### src/rtl/lfsr_pkg.sv
// lfsr_pkg: shared constants and FSM encoding for the shared LFSR controller.
package lfsr_pkg;
  localparam int LFSR_W = 32;
  localparam int TAP_A = 31;
  localparam int TAP_B = 21;
  localparam int TAP_C = 1;
  localparam int TAP_D = 0;
  localparam logic [LFSR_W-1:0] DEFAULT_SEED = 32'h0000_0001;
  typedef enum logic [1:0] {
    IDLE    = 2'd0,
    ADVANCE = 2'd1,
    OFFER   = 2'd2
  } state_t;
endpackage

### src/rtl/rr_arbiter.sv
// rr_arbiter: combinational round-robin arbiter, search starts just after last_grant.
module rr_arbiter #(
  parameter int N_REQ = 4,
  parameter int LW    = $clog2(N_REQ)
) (
  input  logic [N_REQ-1:0] req,
  input  logic [LW-1:0]    last_grant,
  output logic [N_REQ-1:0] grant
);
  localparam logic [N_REQ-1:0] ONE = {{(N_REQ-1){1'b0}}, 1'b1};
  logic [N_REQ-1:0] w_bit;
  // Walk from lowest to highest priority so the nearest set request wins.
  always_comb begin
    grant = '0;
    w_bit = '0;
    for (int i = N_REQ; i >= 1; i--) begin
      w_bit = ONE << ((int'(last_grant) + i) % N_REQ);
      grant = |(req & w_bit) ? w_bit : grant;
    end
  end
endmodule

### src/rtl/lfsr_share_ctrl.sv
// lfsr_share_ctrl: round-robin sharing of one 32-bit Fibonacci LFSR,
// STEPS shifts per delivered word, with deferred run-time reseeding.
module lfsr_share_ctrl
  import lfsr_pkg::*;
#(
  parameter int                N_REQ = 4,
  parameter int                STEPS = 4,
  parameter logic [LFSR_W-1:0] SEED  = DEFAULT_SEED
) (
  input  logic              clk,
  input  logic              rst_n,
  input  logic              seed_load,
  input  logic [LFSR_W-1:0] seed_value,
  output logic              seed_pending,
  input  logic [N_REQ-1:0]  req,
  input  logic [N_REQ-1:0]  rsp_ready,
  output logic [N_REQ-1:0]  rsp_valid,
  output logic [LFSR_W-1:0] rsp_data,
  output logic [N_REQ-1:0]  gnt,
  output logic              busy,
  output logic [15:0]       words_served
);
  localparam int LW = $clog2(N_REQ);

  state_t            r_state;
  logic [LFSR_W-1:0] r_lfsr, r_seed_val, r_data;
  logic              r_seed_pend;
  logic [7:0]        r_step;
  logic [LW-1:0]     r_last, r_gidx, w_arb_idx;
  logic [N_REQ-1:0]  r_gnt, r_valid, w_arb;
  logic [15:0]       r_served;
  logic [LFSR_W-1:0] w_next;
  logic              w_held, w_hs;

  rr_arbiter #(.N_REQ(N_REQ)) u_arb (
    .req       (req),
    .last_grant(r_last),
    .grant     (w_arb)
  );

  always_comb begin
    w_arb_idx = '0;
    for (int i = 0; i < N_REQ; i++) w_arb_idx = w_arb[i] ? LW'(i) : w_arb_idx;
  end

  assign w_next = {r_lfsr[LFSR_W-2:0], r_lfsr[TAP_A] ^ r_lfsr[TAP_B] ^ r_lfsr[TAP_C] ^ r_lfsr[TAP_D]};
  assign w_held = |(req & r_gnt);
  assign w_hs   = |(rsp_ready & r_valid);

  // An accepted word beats a same-cycle withdrawal: the consumer already took it.
  always_ff @(posedge clk or negedge rst_n) begin
    if (!rst_n) begin
      r_state     <= IDLE;
      r_lfsr      <= SEED;
      r_seed_val  <= '0;
      r_seed_pend <= 1'b0;
      r_step      <= '0;
      r_last      <= LW'(N_REQ - 1);
      r_gidx      <= '0;
      r_gnt       <= '0;
      r_valid     <= '0;
      r_data      <= '0;
      r_served    <= '0;
    end else begin
      if (seed_load) begin
        r_seed_val  <= (seed_value == '0) ? SEED : seed_value;
        r_seed_pend <= 1'b1;
      end else if (r_state == IDLE && r_seed_pend) begin
        r_seed_pend <= 1'b0;
      end
      case (r_state)
        IDLE: begin
          if (r_seed_pend) begin
            r_lfsr <= r_seed_val;
          end else if (|req) begin
            r_gnt   <= w_arb;
            r_gidx  <= w_arb_idx;
            r_step  <= 8'(STEPS - 1);
            r_state <= ADVANCE;
          end
        end
        ADVANCE: begin
          r_lfsr <= w_next;
          if (!w_held) begin
            r_state <= IDLE;
            r_gnt   <= '0;
            r_last  <= r_gidx;
          end else if (r_step == 8'd0) begin
            r_state <= OFFER;
            r_valid <= r_gnt;
            r_data  <= w_next;
          end else begin
            r_step <= r_step - 8'd1;
          end
        end
        OFFER: begin
          if (w_hs || !w_held) begin
            r_state  <= IDLE;
            r_gnt    <= '0;
            r_valid  <= '0;
            r_last   <= r_gidx;
            r_served <= w_hs ? r_served + 16'd1 : r_served;
          end
        end
        default: r_state <= IDLE;
      endcase
    end
  end

  assign seed_pending = r_seed_pend;
  assign rsp_valid    = r_valid;
  assign rsp_data     = r_data;
  assign gnt          = r_gnt;
  assign busy         = r_state != IDLE;
  assign words_served = r_served;
endmodule
### config.mk
export PLATFORM = ihp-sg13g2
export DESIGN_NAME = lfsr_share_ctrl
export DESIGN_NICKNAME = d
export VERILOG_FILES = /design/src/rtl/lfsr_pkg.sv /design/src/rtl/rr_arbiter.sv /design/src/rtl/lfsr_share_ctrl.sv
export SDC_FILE = /design/constraint.sdc
export NUM_CORES = 1
export LEC_CHECK = 0
export BUFFER_PORTS_ARGS = -buffer_cell sg13g2_buf_4
export CAP_MARGIN = 30
export CORE_AREA = 20 20 161 164
export CTS_CLUSTER_DIAMETER = 200
export CTS_CLUSTER_SIZE = 7
export DETAILED_ROUTE_END_ITERATION = 10
export DIE_AREA = 0 0 181 184
export PLACE_DENSITY = 0.79
export SYNTH_ARGS = -nofsm -noshare
export SYNTH_HDL_FRONTEND = slang
export SYNTH_HIERARCHICAL = 1
export SYNTH_SLANG_ARGS = --single-unit
### constraint.sdc
create_clock -name clk -period 1.6 [get_ports clk]
set_input_delay 0.32 -clock clk [delete_from_list [all_inputs] [get_ports clk]]
set_output_delay 0.32 -clock clk [all_outputs]
set_load 0.05 [all_outputs]
# == Word level (Yosys, flattened, before mapping) ==
# Cells that the tools add are included.
# totals
inputBits,43
output_inout_bits,58
elab_cells,111
ff_bits,135
# classes
add_sub_neg,6
bitwise_logic,14
n_reduce_logical,31
n_mux,34
shift,4
n_eq_ne,11
# op_table
operator,count
"<< shifter 1 x 32 -> 4 bit, first input constant",4
2-to-1 mux 32 bit,2
one-hot mux 32 bit (2 select lines),1
2-to-1 mux 4 bit,10
zero test 32 bit,1
2-to-1 mux 8 bit,4
OR reduction 4 bit,7
bitwise AND 4 bit,6
2-to-1 mux 2 bit,9
"adder 16 x 1 -> 16 bit, second input constant",1
one-hot mux 8 bit (2 select lines),1
"inequality test 2 bit, second input constant",7
one-hot mux 4 bit (3 select lines),1
AND reduction 3 bit,4
AND reduction 5 bit,2
zero test 8 bit,1
one-hot mux 4 bit (2 select lines),1
AND reduction 4 bit,2
nonzero test 2 bit,4
OR reduction 2 bit,4
"subtractor 8 x 1 -> 8 bit, second input constant",1
one-hot mux 2 bit (3 select lines),1
"adder 2 x 1 -> 2 bit, second input constant",2
"adder 2 bit, second input constant",2
other kinds (15),22

# == Logic depth before layout (Yosys ltp) ==
# Gate-level depths: netlist of the first run.
# depth
word_depth,13
mapped_depth,9
mapped_depth_nobuf,6

# == By module ==
# Netlist of the first run, hierarchy kept.
# by_module_without_submodules
module,area_per_inst_um2,n_inst,cells_each,seq_area_each_um2
lfsr_share_ctrl,10716.9,1,490,6613.5
rr_arbiter,190.5,1,21,0.0

# == Worst setup path after synthesis of the first run ==
# OpenSTA, ideal clock, no wires.
# synth_path
kind,register to register
startpoint,"register r_served[1], in the netlist words_served[1]"
endpoint,"register r_served[15], in the netlist words_served[15]"
setup_time_ps,129
t_required_ps,1471
arrival_time_ps,1182
stages_incl_launch_ff,6
synth_period_minus_slack_ps,1312
n_path_buf,0
slack_ps,288
cell_sequence,dfrbpq_1 > and4_1 > nand3_1 > nor4_2 > nand4_1 > xnor2_1
# synth_via
elab_chain_cells,1
# synth_lines
item,line_no,source
"start, declared",lfsr_share_ctrl.sv:31,logic [15:0] r_served;
"start signal, assigned",lfsr_share_ctrl.sv:102,r_served <= w_hs ? r_served + 16'd1 : r_served;
adder 16 x 1 -> 16 bit,lfsr_share_ctrl.sv:102,
# No other way between the ends.
# A chain may end at the register's enable or synchronous reset.

# == Worst setup path after layout of the first run ==
# layout_path
startpoint,register r_state[0]
endpoint,output port busy
# layout_via
elab_chain_cells,1
# layout_lines
item,line_no,source
"start, declared",lfsr_share_ctrl.sv:25,state_t r_state;
"start signal, assigned",lfsr_share_ctrl.sv:53,r_state <= IDLE;
"start signal, assigned",lfsr_share_ctrl.sv:79,r_state <= ADVANCE;
"start signal, assigned",lfsr_share_ctrl.sv:85,r_state <= IDLE;
nonzero test 2 bit,lfsr_share_ctrl.sv:114,assign busy = r_state != IDLE;
"end, declared",lfsr_share_ctrl.sv:20,"output logic busy,"
# No other way between the ends.

==> results of run 1 <==
routing by layer:
layer   GRT usage [%]  up-vias  routed length (um)
Metal1              -     2362                   -
Metal2          21.62     2169               10890
Metal3          14.37      157                9859
Metal4         0.1922        2                 729
Metal5              0        -                   0
per-stage QoR:
step | total power, W | util [%]
after global placement | 0.007407 | 63.30
final | 0.01168 | 71.17
after global routing | 0.01207 | 71.17
after detailed placement | 0.007493 | 63.30
after CTS | 0.01169 | 71.15
after floorplan | 0.006880 | -
how the worst max path moves through the flow:
stage	cells past startpoint	endpoint	slack (ns)	from
floorplan	5	words_served[15]$_DFFE_PN0P_	0.29	words_served[1]$_DFFE_PN0P_
global placement	7	rsp_data[17]$_DFFE_PN0P_	0.26	req[0]
detailed placement	7	rsp_data[20]$_DFFE_PN0P_	0.22	req[0]
CTS	4	busy	0.03	r_state[0]$_DFFE_PN0P_
global route	4	busy	0.01	r_state[0]$_DFFE_PN0P_
finish	4	busy	0.08	r_state[0]$_DFFE_PN0P_
placed cells by master, fill, tap and decap left out:
master,instances
xnor2_1,14
a21o_1,6
inv_1,26
buf_4,101
nand2_1,18
nor3_1,4
dfrbpq_1,135
xor2_1,5
buf_8,34
nand3_1,12
a21oi_2,2
nand2b_2,1
nor4_1,10
buf_2,7
nor2_1,13
and2_1,6
mux2_1,62
buf_16,16
or2_1,3
a21oi_1,11
buf_1,54
nor4_2,2
a21o_2,1
and4_1,2
nand2b_1,5
nand4_1,10
a22oi_1,68
nand3b_1,2
o21ai_1,64
a221oi_1,1
and3_1,1
registers in the layout, indices dropped and copies added, names as in the netlist, 4 cells and up:
| name | count |
|---|---|
| r_seed_val | 32 |
| words_served | 16 |
| rsp_data | 32 |
| r_step | 8 |
| rsp_valid | 4 |
| gnt | 4 |
| r_lfsr | 32 |
kinds of logic after synthesis:
kind of cell	synth area share, %
and+or+nand+nor	7.702
buffers and inverters	4.591
xor gates and xnor gates	2.528
DFF	60.63
AOI/OAI and AO/OA	14.23
muxes	10.31
power by group through the flow:
stage	registers (W)	logic (W)	clock network, W
after floorplan	0.00590	0.000983	0
after global placement	0.00587	0.00153	0
after detailed placement	0.00589	0.00160	0
after CTS	0.00586	0.00162	0.00420
after global routing	0.00592	0.00179	0.00436
final	0.00587	0.00164	0.00418
area by class of cell:
type	count	area share, %
inverter	19	0.7387
timing repair buffer	163	13.89
clock inverter	7	0.2722
multi-input combinational	323	27.11
clock buffer	49	10.74
sequential	135	47.24
repair_timing:
action                                  CTS  global route
hold buffers                              0             0
resized for setup                         1             1
gates cloned                              0             0
endpoints found under the setup margin    1             1
worst max-delay path, cell delays in order, from the launching register on:
cell and delay (ns):
dfrbpq_1 0.26, buf_4 0.17, buf_2 0.13, or2_1 0.13, buf_4 0.14
==> impl_metrics.yaml, run 1 <==
status:
  outcome: "finished, violations left"
  violations: "max-fanout violations"
layout:
  area_growth_pct: 28.32
  num_antenna_cells: 0
  design_area_um2: 14000
  layout.nets: 734
  fillerInstances: 780
  drive_gt1_share_pct: 23.56
  multi_input_area_um2: 3796
  ff_latch_area_um2: 6613
  stdcell_count: 696
timing:
  hold_viol_final: 0
  drv_fanout: 1
  timing.fmax_ghz: 0.6597
  fin_crit_sh_pct: 94.74
  relSlewSlack_pct: 89.18
  whs_ns: 0.1484
  fin_crit_ns: 1.516
  skew_ns: 0.01119
  rsz0062_at_grt: "false"
  setup_viol: 0
  tightest_slew_ns: 0.2713
  layout_setup_ws_ns: 0.08420
  slew_viol_final: 0
  tns_ns: 0
power_and_ir_drop:
  internal_power_w: 0.009077
  combinationalPowerShare_pct: 14.0
  power_density_nw_per_um2: 834.6
  vdd_drop_max_v: 0.01876
  clockPowerShare_pct: 35.8
  p_sw_w: 0.002606
  p_leak_nw: 493.8
  p_sw_share_pct: 22.30
  power_frac_seq_pct: 50.2
global_route:
  grt_usage_pct: 8.826
  gr-total-overflow: 0
  grt_pass1_vias: 4900
  grt_max_degree: 17
  antenna_found_initial: 0
  grt_pass1_wl_um: 33890
clock_tree:
  path_clk_slew_ns: 0.02
  cts_tree: "built"
  clock_sink_count: 135
  root_buffer: "buf_8"
  clk_path_buf_depth: 3
  insertion_delay_ns: 0.37
  htree_num_levels: 5
  post-cts-setup-buffers: 0
  cts_made_buffers: 49
yosys:
  synth_area_per_cell_um2: 21.35
  ys.flop_type: "dfrbpq_1"
  ys_ff_latch: 135
  synth_top_cell_area_share_pct: 60.63
  synth_most_common_cell: "dfrbpq_1"
  synth-seq-area-share_pct: 60.63
  netlist_area_um2: 10910
  synthTopCellsByArea: "dfrbpq_1, mux2_1, a22oi_1, o21ai_1, xnor2_1"
  ys_warn_count: 4
  synth_cell_type_count: 30
  syn_inst: 511
  synth_top_area_cell: "dfrbpq_1"
  ys_top_cells_by_count: "dfrbpq_1, a22oi_1, o21ai_1"
  syn-num-nets: 554
routing:
  wl_per_cell_um: 30.86
  drt-total-wl_um: 21480
  drtAntennaViolNets: 0
  drc: 0
  vias: 4690
  vias_per_cell: 6.739
  first_iter_violations: 333
  drtPass1Iterations: 5
critical_path:
  path_max_fanout: 8
  worstPathArrival_ns: 1.20
  r2r-start: "r_state[0]$_DFFE_PN0P_"
  start_kind: "flop"
  r2r_setup_slack_ns: 0.21
  crit_type: "flop to output port"
  required_ns: 1.28
  r2r-end: "rsp_data[14]$_DFFE_PN0P_"
  reg2reg_depth: 6
  end_kind: "output port"
place:
  placement.io_buffers: 100
  post-place-ws_ns: 0.2150
  place_inst: 640
  dp_hpwl_um: 16010
  place_area_um2: 12450
  gp_congestion: 0.5807
die:
  start_util_pct: 55.47
  ios: 101
  core-area_um2: 19670
  dieWidth_um: 181
  die_area_um2: 33300
  rows: 37
  die_y_um: 184
  nWellTaps: 0
worst_hold_path:
  whs_endpoint: "r_seed_val[15]$_DFFE_PN0P_"
  holdPathStages: 2
  min_from: "seed_value[15]"
  hold_class: "input pin to flop"
run:
  cap_violations: 0
(Power assumes the default switching activity.)
==> inputs of run 2 (changes only) <==
- CORE_AREA: 20 20 161 164 -> 20 20 145 172
- DIE_AREA: 0 0 181 184 -> 0 0 165 192
- PLACE_DENSITY: 0.79 -> 0.84
- clock period: 1.6 -> 1.86 ns (I/O delays scaled with it)
==> impl_metrics.yaml, run 2 (synthesized netlist as in run 1, its figures left out) <==
critical_path:
  max_stage_delay_ns: 0.20
  worstPathArrival_ns: 1.21
  path_max_fanout: 8
  start_kind: "flop"
  cp_cell_sequence: "buf_1 -> buf_1 -> or2_1 -> buf_4"
  cp_slowest_cell: "buf_1"
  required_ns: 1.49
  critPathMostFrequentCell: "buf_1"
  end_kind: "output port"
  r2r_setup_slack_ns: 0.33
  worst-path-buf-inv: 3
  crit_type: "flop to output port"
  path_delay_family: "buffers and inverters"
global_route:
  grt_max_degree: 17
  grt_usage_pct: 9.760
  grt_pass1_wl_um: 35140
  grt_pass1_vias: 4872
  gr-total-overflow: 0
  antenna_found_initial: 0
timing:
  tightest_slew_ns: 0.3402
  fin_crit_sh_pct: 85.15
  fin_crit_ns: 1.584
  hold_viol_final: 0
  setup_viol: 0
  skew_ns: 0.01092
  drv_fanout: 1
  layout_setup_ws_ns: 0.2761
  relSlewSlack_pct: 86.43
  rsz0062_at_grt: "false"
  tns_ns: 0
  slew_viol_final: 0
  timing.fmax_ghz: 0.6314
status:
  violations: "max-fanout violations"
  outcome: "finished, violations left"
layout:
  fillerInstances: 630
  num_antenna_cells: 0
  final_cell_mix: "dfrbpq_1, buf_4, a22oi_1"
  layout.nets: 734
  design_area_um2: 13990
  area_growth_pct: 28.24
  stdcell_count: 696
  final_common_cell: "dfrbpq_1"
  drive_gt1_share_pct: 23.13
place:
  post-place-ws_ns: 0.2663
  place_inst: 640
  placement.io_buffers: 100
  dp_hpwl_um: 16460
  place_area_um2: 12450
  gp_congestion: 0.5392
worst_hold_path:
  hold_class: "input pin to flop"
routing:
  drtPass1Iterations: 4
  first_iter_violations: 278
  drtAntennaViolNets: 0
  wl_per_cell_um: 32.32
  drt-total-wl_um: 22500
  vias: 4801
  vias_per_cell: 6.898
  drc: 0
power_and_ir_drop:
  vdd_drop_max_v: 0.01272
  p_sw_w: 0.002267
  power_frac_seq_pct: 50.3
  internal_power_w: 0.007789
  power_density_nw_per_um2: 718.8
  p_sw_share_pct: 22.55
  p_leak_nw: 424.8
  clockPowerShare_pct: 35.7
  combinationalPowerShare_pct: 14.0
die:
  dieWidth_um: 165
  nWellTaps: 0
  core-area_um2: 18400
  die_y_um: 192
  ios: 101
  start_util_pct: 59.30
  rows: 39
  die_area_um2: 31680
clock_tree:
  htree_num_levels: 5
  clock_sink_count: 135
  cts_made_buffers: 49
  root_buffer: "buf_8"
  post-cts-setup-buffers: 0
  clk_path_buf_depth: 3
  cts_tree: "built"
  path_clk_slew_ns: 0.02
  cts_hold_buffers: 0
  ctsResizeCount: 0
  insertion_delay_ns: 0.37
run:
  cap_violations: 0
[run 2: cell types whose count changed in the layout (fill, tap and decap cells not counted)]
cell,previous run,this run
buf_1,54,57
buf_8,34,33
buf_2,7,3
buf_4,101,103
[run 2: stage by stage]
| stage | util (%) | hold slack, ns | power, W |
|---|---|---|---|
| 2_1_floorplan | - | 0.2574 | 0.005918 |
| 3_3_place_gp | 67.66 | 0.2653 | 0.006348 |
| 3_5_place_dp | 67.66 | 0.2677 | 0.006427 |
| 4_1_cts | 76.05 | 0.1798 | 0.01005 |
| 5_1_grt | 76.05 | 0.1757 | 0.01040 |
| 6_report | 76.05 | 0.2027 | 0.01006 |
[run 2: worst paths after layout]
path / from / depth (start not counted) / to
max in group asynchronous: rst_n / 3 / r_seed_val[13]$_DFFE_PN0P_
hold reg to reg: r_gidx[1]$_DFFE_PN0P_ / 1 / r_last[1]$_DFFE_PN1P_
setup reg to reg: r_state[1]$_DFFE_PN0P_ / 5 / rsp_data[23]$_DFFE_PN0P_
setup / recovery: r_state[0]$_DFFE_PN0P_ / 4 / busy
min in group asynchronous: rst_n / 1 / r_seed_val[16]$_DFFE_PN0P_
hold / removal: seed_value[18] / 2 / r_seed_val[18]$_DFFE_PN0P_
[run 2: final cells by class]
type / instances / area [um2] / area share [%]
Clock inverter: 7 / 38.10 / 0.2723
Multi-Input combinational cell: 323 / 3796 / 27.13
Inverter: 19 / 103.4 / 0.7392
Sequential cell: 135 / 6613 / 47.27
Clock buffer: 49 / 1504 / 10.75
Timing Repair Buffer: 163 / 1936 / 13.84
[run 2: per-layer routing]
layer | part of all wire, % | global-route usage (%) | wire length, um | vias up
Metal5 | 0 | 0 | 0 | -
Metal4 | 4.2 | 0.07103 | 953 | 0
Metal3 | 43 | 14.72 | 9643 | 166
Metal2 | 53 | 25.34 | 11900 | 2261
Metal1 | - | - | - | 2374
[run 2: power groups by stage]
| stage | Clock, W | Sequential [W] | Combinational [W] |
|---|---|---|---|
| final | 0.00359 | 0.00506 | 0.00141 |
| after global routing | 0.00374 | 0.00511 | 0.00154 |
| after CTS | 0.00360 | 0.00506 | 0.00139 |
| after detailed placement | 0 | 0.00507 | 0.00136 |
| after global placement | 0 | 0.00505 | 0.00130 |
| after floorplan | 0 | 0.00507 | 0.000845 |
[run 2: worst reg2reg max path, stage by stage (launching register included)]
cell,delay [ns]
dfrbpq_1,0.25
nand2b_1,0.24
a21oi_1,0.21
nand2_1,0.35
buf_4,0.20
mux2_1,0.16
==> inputs of run 3 (changes only) <==
- BUFFER_PORTS_ARGS: -buffer_cell sg13g2_buf_4 -> -buffer_cell sg13g2_buf_2
==> impl_metrics.yaml, run 3 (synthesized netlist as in run 1, its figures left out) <==
layout:
  drive_gt1_share_pct: 23.35
  final_common_cell: "dfrbpq_1"
  area_growth_pct: 23.27
  stdcell_count: 698
  num_antenna_cells: 0
  layout.nets: 736
  final_cell_mix: "dfrbpq_1, buf_2, a22oi_1"
  design_area_um2: 13450
place:
  place_area_um2: 11910
  dp_hpwl_um: 16040
  placement.io_buffers: 100
  gp_congestion: 0.5403
  place_inst: 642
critical_path:
  cp-startpoint: "r_state[0]$_DFFE_PN0P_"
  path_max_fanout: 8
  cp_slowest_cell: "dfrbpq_1"
  critPathMostFrequentCell: "buf_2"
  required_ns: 1.49
  worstPathArrival_ns: 1.35
  r2r_setup_slack_ns: 0.35
  reg2reg_depth: 6
  start_kind: "flop"
  end_kind: "output port"
  cp_cell_sequence: "buf_2 -> buf_1 -> or2_1 -> buf_2"
  r2r-end: "rsp_data[7]$_DFFE_PN0P_"
  max_stage_delay_ns: 0.28
  r2r-start: "r_state[0]$_DFFE_PN0P_"
  crit_type: "flop to output port"
die:
  ios: 101
  dieWidth_um: 165
  die_area_um2: 31680
  nWellTaps: 0
  die_y_um: 192
  rows: 39
  core-area_um2: 18400
  start_util_pct: 59.30
worst_hold_path:
  min_from: "seed_value[7]"
  holdPathStages: 2
  whs_endpoint: "r_seed_val[7]$_DFFE_PN0P_"
  hold_class: "input pin to flop"
timing:
  fin_crit_sh_pct: 92.64
  fin_crit_ns: 1.723
  hold_viol_final: 0
  setup_viol: 0
  tightest_slew_ns: 0.3403
  skew_ns: 0.01129
  slew_viol_final: 0
  timing.fmax_ghz: 0.5804
  relSlewSlack_pct: 86.43
  tns_ns: 0
  drv_fanout: 1
  rsz0062_at_grt: "false"
power_and_ir_drop:
  power_frac_seq_pct: 50.6
  power_w: 0.01001
  p_sw_w: 0.002275
  combinationalPowerShare_pct: 13.5
  clockPowerShare_pct: 35.9
  power_density_nw_per_um2: 744.0
  p_sw_share_pct: 22.73
  vdd_drop_max_v: 0.009424
  internal_power_w: 0.007731
  p_leak_nw: 431.6
run:
  cap_violations: 0
clock_tree:
  cts_made_buffers: 49
  cts_hold_buffers: 0
  post-cts-setup-buffers: 0
  cts_tree: "built"
  root_buffer: "buf_8"
  insertion_delay_ns: 0.37
  clk_path_buf_depth: 3
  ctsResizeCount: 0
  clock_sink_count: 135
  path_clk_slew_ns: 0.03
  htree_num_levels: 5
routing:
  vias_per_cell: 6.877
  wl_per_cell_um: 32.09
  vias: 4800
  drtPass1Iterations: 4
  drc: 0
  drtAntennaViolNets: 0
  first_iter_violations: 375
  drt-total-wl_um: 22400
global_route:
  gr-total-overflow: 0
  grt_pass1_wl_um: 34410
  grt_max_degree: 17
  grt_usage_pct: 9.600
  antenna_found_initial: 0
  grt_pass1_vias: 4866
status:
  outcome: "finished, violations left"
  violations: "max-fanout violations"
[run 3: through the flow]
| step | utilization (%) | hold WS, ns | setup WS [ns] |
|---|---|---|---|
| after detailed placement | 64.71 | 0.2697 | 0.2690 |
| after global placement | 64.71 | 0.2638 | 0.3487 |
| final | 73.10 | 0.2005 | 0.1369 |
| after global routing | 73.10 | 0.1742 | 0.1000 |
| after CTS | 73.10 | 0.1908 | 0.1621 |
| after floorplan | - | 0.2574 | 0.5485 |
[run 3: area by class of cell]
class | instances | area (um2)
Sequential cell | 135 | 6613
Inverter | 19 | 103.4
Clock buffer | 49 | 1504
Multi-Input combinational cell | 323 | 3796
Clock inverter | 7 | 38.10
Timing Repair Buffer | 165 | 1393
Fill cell | 716 | 4950
[run 3: worst max-delay path, delay by kind of cell (launching register included)]
family	cells	cell delay, ns
buffers and inverters	3	0.56
flip-flops	1	0.28
AND/OR/NAND/NOR	1	0.15
[run 3: how the worst max path moves through the flow]
stage               cells after the start                           end
global route                            4                          busy
CTS                                     4                          busy
global placement                        7       rsp_data[8]$_DFFE_PN0P_
finish                                  4                          busy
detailed placement                      7       rsp_data[6]$_DFFE_PN0P_
floorplan                               5  words_served[15]$_DFFE_PN0P_
[run 3: per-layer routing]
| metal | GRT usage (%) | routed length (um) | vias to the layer above |
|---|---|---|---|
| Metal1 | - | - | 2365 |
| Metal4 | 0.5683 | 1290 | 2 |
| Metal3 | 14.16 | 9316 | 223 |
| Metal2 | 24.83 | 11790 | 2210 |
| Metal5 | 0 | 1 | - |
[run 3: power by group through the flow]
stage	logic [W]	registers, W	clock network, W
2_1_floorplan	0.000845	0.00507	0
3_3_place_gp	0.00123	0.00505	0
3_5_place_dp	0.00129	0.00507	0
4_1_cts	0.00133	0.00506	0.00361
5_1_grt	0.00146	0.00511	0.00375
6_report	0.00135	0.00506	0.00359
